**config.mk**
```make
export PLATFORM = asap7
export DESIGN_NAME = uart_tx_controller
export DESIGN_NICKNAME = d
export VERILOG_FILES = /design/src/rtl/uart_pkg.sv /design/src/rtl/uart_bit_timer.sv /design/src/rtl/uart_tx_controller.sv
export SDC_FILE = /design/constraint.sdc
export NUM_CORES = 1
export LEC_CHECK = 0
export ABC_CLOCK_PERIOD_IN_PS = 251
export BUFFER_PORTS_ARGS = -buffer_cell BUFx3_ASAP7_75t_R
export CORE_MARGIN = 3
export CORE_UTILIZATION = 50
export CORNER = BC
export DETAILED_ROUTE_END_ITERATION = 10
export MAX_ROUTING_LAYER = M5
export PLACE_DENSITY_LB_ADDON = 0.05
export REMOVE_ABC_BUFFERS = 1
export SLEW_MARGIN = 20
export SYNTH_ARGS = -nofsm -noshare
export SYNTH_HDL_FRONTEND = slang
export SYNTH_SLANG_ARGS = --single-unit
```
**constraint.sdc**
```tcl
# times in ps, capacitances in fF
create_clock -name clk -period 251 [get_ports clk]
set_clock_uncertainty 5 [all_clocks]
set_input_delay 50.2 -clock clk [delete_from_list [all_inputs] [get_ports clk]]
set_output_delay 50.2 -clock clk [all_outputs]
set_load 3 [all_outputs]
```
**src/rtl/uart_pkg.sv**
```systemverilog
// Shared UART definitions: transmit FSM encoding, baud rate codes and data width.
// Used by the transmit controller and the bit timer (and the future receiver).
package uart_pkg;

  localparam int UART_DATA_W = 8;

  // Transmit sequencer states. PARITY is only reachable when UART_PARITY_EN is defined.
  typedef enum logic [2:0] {
    IDLE   = 3'd0,
    START  = 3'd1,
    DATA   = 3'd2,
    PARITY = 3'd3,
    STOP   = 3'd4
  } tx_state_t;

  // Rate codes understood by the baud-rate sampler.
  localparam logic [2:0] BAUD_300    = 3'd0;
  localparam logic [2:0] BAUD_1200   = 3'd1;
  localparam logic [2:0] BAUD_2400   = 3'd2;
  localparam logic [2:0] BAUD_4800   = 3'd3;
  localparam logic [2:0] BAUD_9600   = 3'd4;
  localparam logic [2:0] BAUD_19200  = 3'd5;
  localparam logic [2:0] BAUD_38400  = 3'd6;
  localparam logic [2:0] BAUD_115200 = 3'd7;

  // Even parity bit: XOR of all data bits, so the total count of ones is even.
  function automatic logic even_parity(input logic [UART_DATA_W-1:0] d);
    return ^d;
  endfunction

endpackage

```
**src/rtl/uart_bit_timer.sv**
```systemverilog
// Bit-period timer: counts sampler ticks modulo OVERSAMPLE and flags the tick
// that closes a bit period. Shared between the transmit and receive paths.
module uart_bit_timer #(
  parameter int OVERSAMPLE = 16
) (
  input  logic clk_i,
  input  logic rst_ni,
  input  logic clear_i,    // restart the bit period (has priority over tick_i)
  input  logic tick_i,     // one-cycle sampler tick, already qualified by the caller
  output logic bit_end_o   // high on the tick that completes the current bit
);

  localparam int CW = (OVERSAMPLE > 1) ? $clog2(OVERSAMPLE) : 1;
  localparam logic [CW-1:0] LAST = CW'(OVERSAMPLE - 1);

  logic [CW-1:0] cnt_q, cnt_d;

  assign bit_end_o = tick_i && (cnt_q == LAST);

  // Next count: clear wins, otherwise advance on a tick and wrap at the last tick.
  always_comb begin
    cnt_d = cnt_q;
    if (clear_i) begin
      cnt_d = '0;
    end else if (tick_i) begin
      cnt_d = bit_end_o ? '0 : cnt_q + 1'b1;
    end
  end

  // Tick counter register.
  always_ff @(posedge clk_i or negedge rst_ni) begin
    if (!rst_ni) begin
      cnt_q <= '0;
    end else begin
      cnt_q <= cnt_d;
    end
  end

endmodule

```
**src/rtl/uart_tx_controller.sv**
```systemverilog
// UART transmit frame sequencer. Accepts a byte from the host, freezes the baud
// code for the sampler, restarts the sampler and shifts out start, 8 data bits
// (LSB first), optional even parity and stop on TxD.
// Optional feature macro: UART_PARITY_EN (adds the parity bit, 11-bit frame).
//
// Handshake: Tx_WR is a single-cycle valid strobe carrying Tx_DATA and
// baud_select. The block is ready when Tx_EN is high and Tx_BUSY is low
// (Tx_BUSY low exactly when the FSM is IDLE). A strobe that arrives while not
// ready is dropped, not held; the host must retry after Tx_BUSY falls.
module uart_tx_controller
  import uart_pkg::*;
#(
  parameter int OVERSAMPLE = 16
) (
  input  logic                   clk,
  input  logic                   reset,          // asynchronous, active low
  input  logic                   Tx_EN,
  input  logic                   Tx_WR,
  input  logic [UART_DATA_W-1:0] Tx_DATA,
  input  logic [2:0]             baud_select,
  input  logic                   sample_ENABLE,
  output logic [2:0]             baud_select_q,
  output logic                   sampler_clear,
  output logic                   TxD,
  output logic                   Tx_BUSY,
  output tx_state_t              dbg_state_o     // FSM state for observation
);

  tx_state_t              state_q, state_d;
  logic [UART_DATA_W-1:0] shift_q, shift_d;
  logic [2:0]             bit_cnt_q, bit_cnt_d;
  logic [2:0]             rate_q, rate_d;
  logic                   txd_q, txd_d;
  logic                   busy_q, busy_d;
`ifdef UART_PARITY_EN
  logic                   parity_q, parity_d;
`endif

  logic accept;
  logic timer_tick;
  logic bit_end;

  // Reset gates accept so sampler_clear is forced low while reset is asserted.
  assign accept        = Tx_WR && Tx_EN && (state_q == IDLE) && reset;
  assign sampler_clear = accept;
  // Ticks only count inside a frame; the accept-cycle tick is thus ignored.
  assign timer_tick    = sample_ENABLE && (state_q != IDLE);

  uart_bit_timer #(
    .OVERSAMPLE (OVERSAMPLE)
  ) u_bit_timer (
    .clk_i     (clk),
    .rst_ni    (reset),
    .clear_i   (accept),
    .tick_i    (timer_tick),
    .bit_end_o (bit_end)
  );

  // Next-state logic: frame sequencing, latching on accept, shifting at bit ends.
  always_comb begin
    state_d   = state_q;
    shift_d   = shift_q;
    bit_cnt_d = bit_cnt_q;
    rate_d    = rate_q;
`ifdef UART_PARITY_EN
    parity_d  = parity_q;
`endif
    case (state_q)
      IDLE: begin
        if (accept) begin
          state_d   = START;
          shift_d   = Tx_DATA;
          rate_d    = baud_select;
          bit_cnt_d = '0;
`ifdef UART_PARITY_EN
          parity_d  = even_parity(Tx_DATA);
`endif
        end
      end
      START: begin
        if (bit_end) begin
          state_d = DATA;
        end
      end
      DATA: begin
        if (bit_end) begin
          shift_d = {1'b0, shift_q[UART_DATA_W-1:1]};
          if (bit_cnt_q == 3'd7) begin
            bit_cnt_d = '0;
`ifdef UART_PARITY_EN
            state_d   = PARITY;
`else
            state_d   = STOP;
`endif
          end else begin
            bit_cnt_d = bit_cnt_q + 3'd1;
          end
        end
      end
`ifdef UART_PARITY_EN
      PARITY: begin
        if (bit_end) begin
          state_d = STOP;
        end
      end
`endif
      STOP: begin
        if (bit_end) begin
          state_d = IDLE;
        end
      end
      default: begin
        state_d = IDLE;
      end
    endcase
  end

  // Line and busy values for the next cycle, derived from the next state so
  // the registered outputs line up with the state they describe.
  always_comb begin
    txd_d  = 1'b1;
    busy_d = (state_d != IDLE);
    case (state_d)
      IDLE:    txd_d = 1'b1;
      START:   txd_d = 1'b0;
      DATA:    txd_d = shift_d[0];
`ifdef UART_PARITY_EN
      PARITY:  txd_d = parity_q;
`endif
      STOP:    txd_d = 1'b1;
      default: txd_d = 1'b1;
    endcase
  end

  // State and datapath registers; reset puts the line at idle mark.
  always_ff @(posedge clk or negedge reset) begin
    if (!reset) begin
      state_q   <= IDLE;
      shift_q   <= '0;
      bit_cnt_q <= '0;
      rate_q    <= '0;
      txd_q     <= 1'b1;
      busy_q    <= 1'b0;
    end else begin
      state_q   <= state_d;
      shift_q   <= shift_d;
      bit_cnt_q <= bit_cnt_d;
      rate_q    <= rate_d;
      txd_q     <= txd_d;
      busy_q    <= busy_d;
    end
  end

`ifdef UART_PARITY_EN
  // Parity of the latched byte, captured at accept since the shifter is consumed.
  always_ff @(posedge clk or negedge reset) begin
    if (!reset) begin
      parity_q <= 1'b0;
    end else begin
      parity_q <= parity_d;
    end
  end
`endif

  assign baud_select_q = rate_q;
  assign TxD           = txd_q;
  assign Tx_BUSY       = busy_q;
  assign dbg_state_o   = state_q;

endmodule

```
==> results of run 1 <==
flip-flops by register name, summed over array words and instances (netlist names):
name	flops
shift_q	8
u_bit_timer.cnt_q	4
baud_select_q	3
bit_cnt_q	3
dbg_state_o	3
TxD	1
Tx_BUSY	1
Yosys cell counts, types with 2 or more instances:
master       number
INVx2             2
AND3x1            9
NOR2x1            4
DFFASRHQNx1      23
NAND2x1           2
AO21x1           13
AO32x1            7
OR3x1             6
AOI21x1           2
OAI21x1           3
OR4x1             2
OA21x2            5
INVx1            21
repair_timing:
action / in CTS / in global routing
gates resized for setup: 0 / 1
endpoints found under the setup margin: 0 / 1
setup buffers: 0 / 2
power groups by stage:
stage               Sequential (mW)  Clock, mW  Combinational [mW]
finish                        0.244     0.0876               0.219
global route                  0.248     0.0914               0.230
CTS                           0.244     0.0870               0.217
detailed placement            0.249          0               0.216
global placement              0.247          0               0.215
floorplan                     0.244          0               0.163
kinds of logic (layout without fill, tap and decap cells):
logic type | count (synthesis) | in the layout | synth area share
compound gates | 32 | 32 | 0.203
xor+xnor | 1 | 1 | 0.00987
other cells | 1 | 23 | 0.00269
flops | 23 | 23 | 0.536
buf+inv | 25 | 54 | 0.0735
simple gates | 30 | 30 | 0.175
worst paths after layout:
path                                          start                           end  cells after the start  slack, ps
max                        dbg_state_o[0]$_DFF_PN0_                 sampler_clear                      4         10
min                                      Tx_DATA[7]        shift_q[7]$_DFFE_PN0P_                      2         18
max reg2reg                dbg_state_o[0]$_DFF_PN0_      bit_cnt_q[1]$_DFFE_PN0P_                      5         35
min reg2reg                bit_cnt_q[1]$_DFFE_PN0P_      bit_cnt_q[1]$_DFFE_PN0P_                      1         38
max in group asynchronous                     reset                 TxD$_DFF_PN1_                      2        189
min in group asynchronous                     reset  baud_select_q[2]$_DFFE_PN0P_                      2         19
area by class of cell:
| cell class | instances | area (um^2) |
|---|---|---|
| repair buffers | 27 | 2.36 |
| fillers | 166 | 9.48 |
| well taps | 40 | 1.17 |
| inverters | 23 | 1.04 |
| flip-flops and latches | 23 | 8.72 |
| clock buffers | 4 | 0.452 |
| multi-input cells | 63 | 6.40 |
| tie cells | 23 | 1.01 |
layer usage:
layer / track usage / vias up / wire (um)
M7: - / - / 0
M6: - / 0 / 0
M5: 0.0217 / 0 / 38
M4: 0.0175 / 21 / 42
M3: 0.0535 / 83 / 147
M2: 0.0577 / 632 / 118
M1: - / 462 / -
metrics by stage:
step | util | power [mW]
CTS | 0.681 | 0.548
finish | 0.690 | 0.551
detailed placement | 0.667 | 0.465
floorplan | - | 0.407
global placement | 0.667 | 0.462
global route | 0.690 | 0.569
layout by cell type, fill, tap and decap left out, drive strengths merged:
master	Yosys	layout
AND5	1	1
OR4	2	2
BUF	2	31
NAND2	3	3
AND4	1	1
AO221	1	1
OA21	5	5
NAND3	1	1
AOI21	2	2
AO21	14	14
OAI21	3	3
INV	23	23
DFFASRHQN	23	23
AO32	7	7
TIEHI	1	23
OR3	6	6
AND3	10	10
AND2	1	1
NOR2	4	4
OR2	1	1
XNOR2	1	1
==> results.json, run 1 <==
{
  "n_antenna_cell": 0,
  "fp.dieArea_um2": 137,
  "timing.final.max_slew_violations": 0,
  "swShare": 0.342,
  "internal_power_uw": 363,
  "grt_pass1_wl_um": 533,
  "syn-instance-count": 112,
  "place_hpwl_um": 270,
  "grt_pass1_vias": 1125,
  "cts_tree": "built",
  "vias_per_cell": 5.90,
  "cts_buffers": 3,
  "clock_power_share": 0.159,
  "synthFlopType": "DFFASRHQNx1",
  "clock-sinks": 23,
  "clk_pin_slew_ps": 30,
  "leakage_nw": 9.92,
  "wl_um": 347,
  "cp-start-kind": "flop",
  "slew_headroom": 0.816,
  "critPathTopFamily": "flip-flops",
  "htreeDepth": 1,
  "worstSkewPairLatency_ps": 37,
  "wire_per_inst_um": 1.71,
  "layout.cells.non_filler": 203,
  "fin_crit_ps": 241,
  "hp-class": "input pin to flop",
  "die_h_um": 11.7,
  "yosysUniqueCellTypes": 26,
  "synth_seq_area_share": 0.536,
  "crit_buf_inv": 2,
  "end_kind": "primary output",
  "cp_slowest_cell": "DFFASRHQNx1",
  "fin_crit_sh": 0.962,
  "drive_gt1_frac": 0.270,
  "rsz0062_at_grt": "false",
  "crit_required_ps": 196,
  "status": "completed",
  "yosysWarnings": 1,
  "core_area_um2": 30.6,
  "final_nets": 180,
  "gp_congestion": 0.530,
  "core.rowCount": 20,
  "setup-tns-final_ps": 0,
  "dp.cells": 197,
  "drtIter0Drc": 32,
  "fin_area_um2": 21.1,
  "synthArstFlopShare": 1.00,
  "io-pin-count": 25,
  "die_w_um": 11.7,
  "vias": 1198,
  "initial_utilization": 0.531,
  "crit_arrival_ps": 186,
  "drc": 0,
  "synth.top_cell.area_share": 0.536,
  "crit_path_max_incr_delay_ps": 59,
  "io_buffers": 24,
  "cap_violations": 0,
  "p_per_area_nw_per_um2": 26100,
  "ctsRootBufferMaster": "BUFx2",
  "placed_area_um2": 20.4,
  "clock.fmax_ghz": 4.14,
  "worstPathMaxFanout": 10,
  "comb_power_share": 0.398,
  "worstMarginPinSlew_ps": 58.9,
  "grt_max_degree": 24,
  "ys_ff_latch": 23,
  "fin_ws_ps": 9.65,
  "p_switching_uw": 188,
  "drtAntennaViolNets": 0,
  "track_usage": 0.0394,
  "postSynthAreaPerCell_um2": 0.145,
  "synth.largest_area_cell": "DFFASRHQNx1",
  "seq_power_share": 0.443,
  "hold_ws_ps": 18.2,
  "finalHoldViolCount": 0,
  "syn_area_um2": 16.3,
  "grt_overflow_total": 0,
  "crit_type": "flop to primary output",
  "pre_cts_ws_ps": 42.7,
  "crit_path_cell_trace": "AND3x4 > NAND2x2 > INVx2 > BUFx3",
  "synthToLayoutAreaGrowth_pct": 30.0,
  "setup_viol": 0,
  "ir_drop_v": 0.0115,
  "first_pass_iters": 3,
  "clockBufferDepth": 2,
  "synth_area_leaders": "DFFASRHQNx1, AO21x1, INVx1",
  "hold_buffers": 0
}
Note: power is estimated with default switching activity, not from simulation.
==> run 2, diff against run 1 <==
Settings changed: CORE_ASPECT_RATIO set to 0.7, PLACE_DENSITY_LB_ADDON 0.05 to 0.3.
==> run 2 against run 1 <==
Effect of this change:
- clock-buffer cell count is the same
- critical path depth is the same
- hold slack improved by 1.6 ps
- non-clock buffer count shrank 2
- clock power fell by 30%
- die area up 0.80%
- total power decreased by 5.1%
- largest cell class unchanged
==> results.json, run 2 (same netlist as run 1, synthesis figures left out) <==
{
  "leakage_nw": 9.34,
  "crit_path_end": "sampler_clear",
  "worstSkewPairLatency_ps": 36,
  "track_usage": 0.0413,
  "p_per_area_nw_per_um2": 25600,
  "crit_buf_inv": 2,
  "crit-reg2reg-capture": "bit_cnt_q[1]$_DFFE_PN0P_",
  "drive_gt1_frac": 0.261,
  "post_cts_resize_count": 0,
  "regArea_um2": 8.72,
  "fin_crit_ps": 242,
  "setup-tns-final_ps": 0,
  "vias_per_cell": 6.21,
  "route.m3.wl_um": 150,
  "fp.dieArea_um2": 138,
  "worstMarginPinSlew_ps": 58.3,
  "synthToLayoutAreaGrowth_pct": 25.9,
  "initial_utilization": 0.558,
  "crit_path_cell_trace": "AND3x2 > NAND2x2 > INVx2 > BUFx3",
  "clock-sinks": 23,
  "wl_m4_um": 51,
  "cts_buffers": 3,
  "final_nets": 178,
  "status": "completed",
  "hold_buffers": 0,
  "grt_pass1_wl_um": 548,
  "critPathTopFamily": "flip-flops",
  "die_h_um": 10.8,
  "ir_drop_v": 0.00441,
  "mostFrequentLayoutCell": "BUFx3",
  "cp_slowest_cell": "DFFASRHQNx1",
  "clockBufferDepth": 2,
  "cap_violations": 0,
  "core.rowCount": 16,
  "clk_pin_slew_ps": 27,
  "worstPathMaxFanout": 10,
  "drc": 0,
  "n_antenna_cell": 0,
  "cts_tree": "built",
  "crit_arrival_ps": 186,
  "vias": 1199,
  "place_hpwl_um": 291,
  "fillCellCount": 178,
  "crit_path_max_incr_delay_ps": 59,
  "rr_worst_depth": 5,
  "drtIter0Drc": 56,
  "grt_overflow_total": 0,
  "wire_per_inst_um": 1.83,
  "core_area_um2": 29.2,
  "first_pass_iters": 2,
  "layout_common_cells": "BUFx3, DFFASRHQNx1, TIEHIx1, INVx1, AO21x1",
  "slew_headroom": 0.818,
  "startpoint": "dbg_state_o[1]$_DFF_PN0_",
  "largest_reg_flops": 8,
  "top_regs": "shift_q (8), u_bit_timer.cnt_q (4)",
  "die_w_um": 12.8,
  "clock.fmax_ghz": 4.14,
  "cp.depth": 4,
  "largest-register": "shift_q",
  "ctsRootBufferMaster": "BUFx2",
  "wl_m2_um": 132,
  "fin_crit_sh": 0.962,
  "grt_max_degree": 24,
  "grt_pass1_vias": 1065,
  "finalHoldViolCount": 0,
  "hp-class": "input pin to async pin",
  "cp-start-kind": "flop",
  "crit_required_ps": 196,
  "io_buffers": 24,
  "cts_setup_buffers": 0,
  "wl_um": 354,
  "reg2reg_slack_ps": 40,
  "gp_congestion": 0.573,
  "end_kind": "primary output",
  "setup_viol": 0,
  "multi_input_area_um2": 6.30,
  "htreeDepth": 1,
  "rsz0062_at_grt": "false",
  "timing.final.max_slew_violations": 0,
  "drtAntennaViolNets": 0,
  "io-pin-count": 25,
  "regToRegStartpoint": "dbg_state_o[1]$_DFF_PN0_",
  "hold_ws_ps": 19.8,
  "crit_type": "flop to primary output"
}
==> run 2: power breakdown <==
group	switching, mW	internal, mW	leakage [nW]
sequential	0.0374	0.207	2.60
clock	0.0404	0.0214	0.174
combinational	0.108	0.110	6.57
total	0.185	0.338	9.34
==> run 2: cell type report <==
type / instances / share of cell area
Clock buffer: 4 / 0.0142
Tap cell: 32 / 0.0456
Tie cell: 23 / 0.0491
Multi-Input combinational cell: 63 / 0.308
Timing Repair Buffer: 25 / 0.107
Inverter: 23 / 0.0506
Sequential cell: 23 / 0.426
==> run 2: metal layers <==
| layer | vias up | track usage | part of all wire |
|---|---|---|---|
| M1 | 458 | - | - |
| M2 | 638 | 0.0676 | 0.37 |
| M3 | 85 | 0.0545 | 0.42 |
| M4 | 18 | 0.0224 | 0.14 |
| M5 | 0 | 0.0115 | 0.056 |
| M6 | 0 | - | 0 |
| M7 | - | - | 0 |
==> run 2: stage by stage <==
step / instance area (um^2) / utilization / cells / power [mW] / worst slack (ps)
after global placement: 20.2 / 0.692 / 189 / 0.462 / 46.4
final: 20.5 / 0.702 / 193 / 0.523 / 9.46
after detailed placement: 20.2 / 0.692 / 189 / 0.467 / 43.4
after global routing: 20.5 / 0.702 / 193 / 0.542 / 2.95
after floorplan: 17.1 / - / 132 / 0.407 / 51.9
after CTS: 20.5 / 0.702 / 193 / 0.525 / 9.25
==> run 2: worst min-delay path by stage <==
stage                                to  depth (start not counted)  slack [ps]                      from
2_1_floorplan             TxD$_DFF_PN1_                          0          19                     reset
3_3_place_gp   bit_cnt_q[1]$_DFFE_PN0P_                          1          37  bit_cnt_q[1]$_DFFE_PN0P_
3_5_place_dp   bit_cnt_q[1]$_DFFE_PN0P_                          1          38  bit_cnt_q[1]$_DFFE_PN0P_
4_1_cts          shift_q[7]$_DFFE_PN0P_                          2          20                Tx_DATA[7]
5_1_grt          shift_q[7]$_DFFE_PN0P_                          2          18                Tx_DATA[7]
6_report         shift_q[7]$_DFFE_PN0P_                          2          20                     reset
==> run 3, diff against run 2 <==
Settings changed: ABC_CLOCK_PERIOD_IN_PS 251 to 250.
Clock period 251 ps to 250 ps, I/O delays scaled along.
==> run 3 against run 2 <==
Effect of this change:
- global-route usage fell by 0.077 points
- clock power rose by 1%
- highest routed layer unchanged
- largest power group unchanged
- flip-flop and latch count did not move
- critical path type unchanged
- largest cell class unchanged
- combinational power barely moved
- design area rose by 0.43%
- critical path depth did not move
- hold slack got worse by 1.2 ps
- via count rose by 1.1%
==> results.json, run 3 (same netlist as run 1, synthesis figures left out) <==
{
  "rsz0062_at_grt": "false",
  "worstMarginPinSlew_ps": 59.1,
  "setup-tns-final_ps": 0,
  "io-pin-count": 25,
  "place_hpwl_um": 285,
  "timing.final.max_slew_violations": 0,
  "mostFrequentLayoutCell": "BUFx3",
  "post-route-util": 0.705,
  "drtAntennaViolNets": 0,
  "hold_buffers": 0,
  "dp.cells": 189,
  "clk_pin_slew_ps": 28,
  "synthToLayoutAreaGrowth_pct": 26.5,
  "multi_input_area_um2": 6.30,
  "reg2reg_slack_ps": 41,
  "use_m2": 0.0677,
  "status": "completed",
  "grt_overflow_total": 0,
  "grt_max_degree": 24,
  "grt_pass1_vias": 1103,
  "cp_slowest_cell": "DFFASRHQNx1",
  "total_power_uw": 525,
  "fin_ws_ps": 12.7,
  "crit_required_ps": 195,
  "p_per_area_nw_per_um2": 25500,
  "core.rowCount": 16,
  "crit_type": "flop to primary output",
  "fin_crit_ps": 237,
  "critPathTopFamily": "flip-flops",
  "vias_per_cell": 6.25,
  "largest_reg_flops": 8,
  "gp_congestion": 0.566,
  "clock-sinks": 23,
  "placed_area_um2": 20.2,
  "top_regs": "shift_q (8), u_bit_timer.cnt_q (4)",
  "initial_utilization": 0.558,
  "crit_path_cell_trace": "AND3x2 > NAND2x2 > INVx2 > BUFx3",
  "cts_setup_buffers": 0,
  "crit_buf_inv": 2,
  "crit_arrival_ps": 182,
  "vias": 1212,
  "layout.cells.non_filler": 194,
  "core_area_um2": 29.2,
  "crit_path_max_incr_delay_ps": 56,
  "n_antenna_cell": 0,
  "layout_common_cells": "BUFx3, DFFASRHQNx1, TIEHIx1, INVx1, AO21x1",
  "track_usage": 0.0406,
  "die_h_um": 10.8,
  "finalHoldViolCount": 0,
  "gr-max-usage-layer": "M2",
  "end_kind": "primary output",
  "regArea_um2": 8.72,
  "grt_use_m3": 0.0509,
  "slew_headroom": 0.815,
  "grt_pass1_wl_um": 548,
  "ctsRootBufferMaster": "BUFx2",
  "fillCellCount": 160,
  "final_nets": 179,
  "pre_cts_ws_ps": 42.3,
  "largest-register": "shift_q",
  "setup_viol": 0,
  "grt_use_m4": 0.0224,
  "leakage_nw": 9.49,
  "drive_gt1_frac": 0.265,
  "die_w_um": 12.8,
  "cp-start-kind": "flop",
  "htreeDepth": 1,
  "hp-class": "input pin to async pin",
  "drtIter0Drc": 52,
  "io_buffers": 24,
  "clock.fmax_ghz": 4.21,
  "worstPathMaxFanout": 10,
  "fin_crit_sh": 0.949,
  "wl_um": 349,
  "wire_per_inst_um": 1.80,
  "fin_area_um2": 20.6,
  "clockBufferDepth": 2,
  "ir_drop_v": 0.00377,
  "worstSkewPairLatency_ps": 35,
  "drc": 0,
  "cap_violations": 0,
  "cts_buffers": 3,
  "post_cts_resize_count": 0,
  "cts_tree": "built",
  "hold_ws_ps": 18.6,
  "first_pass_iters": 2,
  "fp.dieArea_um2": 138
}
==> run 3: cell types whose count changed in the layout (fill, tap and decap cells not counted), sizes merged <==
cell and delta:
BUF +1
==> run 3: worst paths after layout <==
| check | start | depth (start not counted) | to |
|---|---|---|---|
| min in group clk | baud_select[0] | 2 | baud_select_q[0]$_DFFE_PN0P_ |
| setup / recovery | dbg_state_o[0]$_DFF_PN0_ | 4 | sampler_clear |
| hold reg to reg | bit_cnt_q[1]$_DFFE_PN0P_ | 1 | bit_cnt_q[1]$_DFFE_PN0P_ |
| max in group asynchronous | reset | 2 | TxD$_DFF_PN1_ |
| hold / removal | reset | 2 | shift_q[7]$_DFFE_PN0P_ |
| setup reg to reg | dbg_state_o[2]$_DFF_PN0_ | 5 | bit_cnt_q[1]$_DFFE_PN0P_ |
==> run 3: cell type report <==
class,instances,share of cell area
Clock buffer,4,0.0142
Tap cell,32,0.0454
Inverter,23,0.0504
Timing Repair Buffer,26,0.111
Tie cell,23,0.0489
Multi-Input combinational cell,63,0.306
Sequential cell,23,0.424
==> run 3: layer usage <==
layer / vias to the layer above / wire [um]
M1: 460 / -
M2: 656 / 128
M3: 76 / 145
M4: 20 / 50
M5: 0 / 24
M6: 0 / 0
M7: - / 0
==> run 3: report_power, final <==
group	switching [mW]	leakage [nW]	total [mW]	internal (mW)
clock	0.0410	0.174	0.0625	0.0215
combinational	0.108	6.72	0.218	0.111
sequential	0.0369	2.60	0.244	0.207
total	0.186	9.49	0.525	0.340
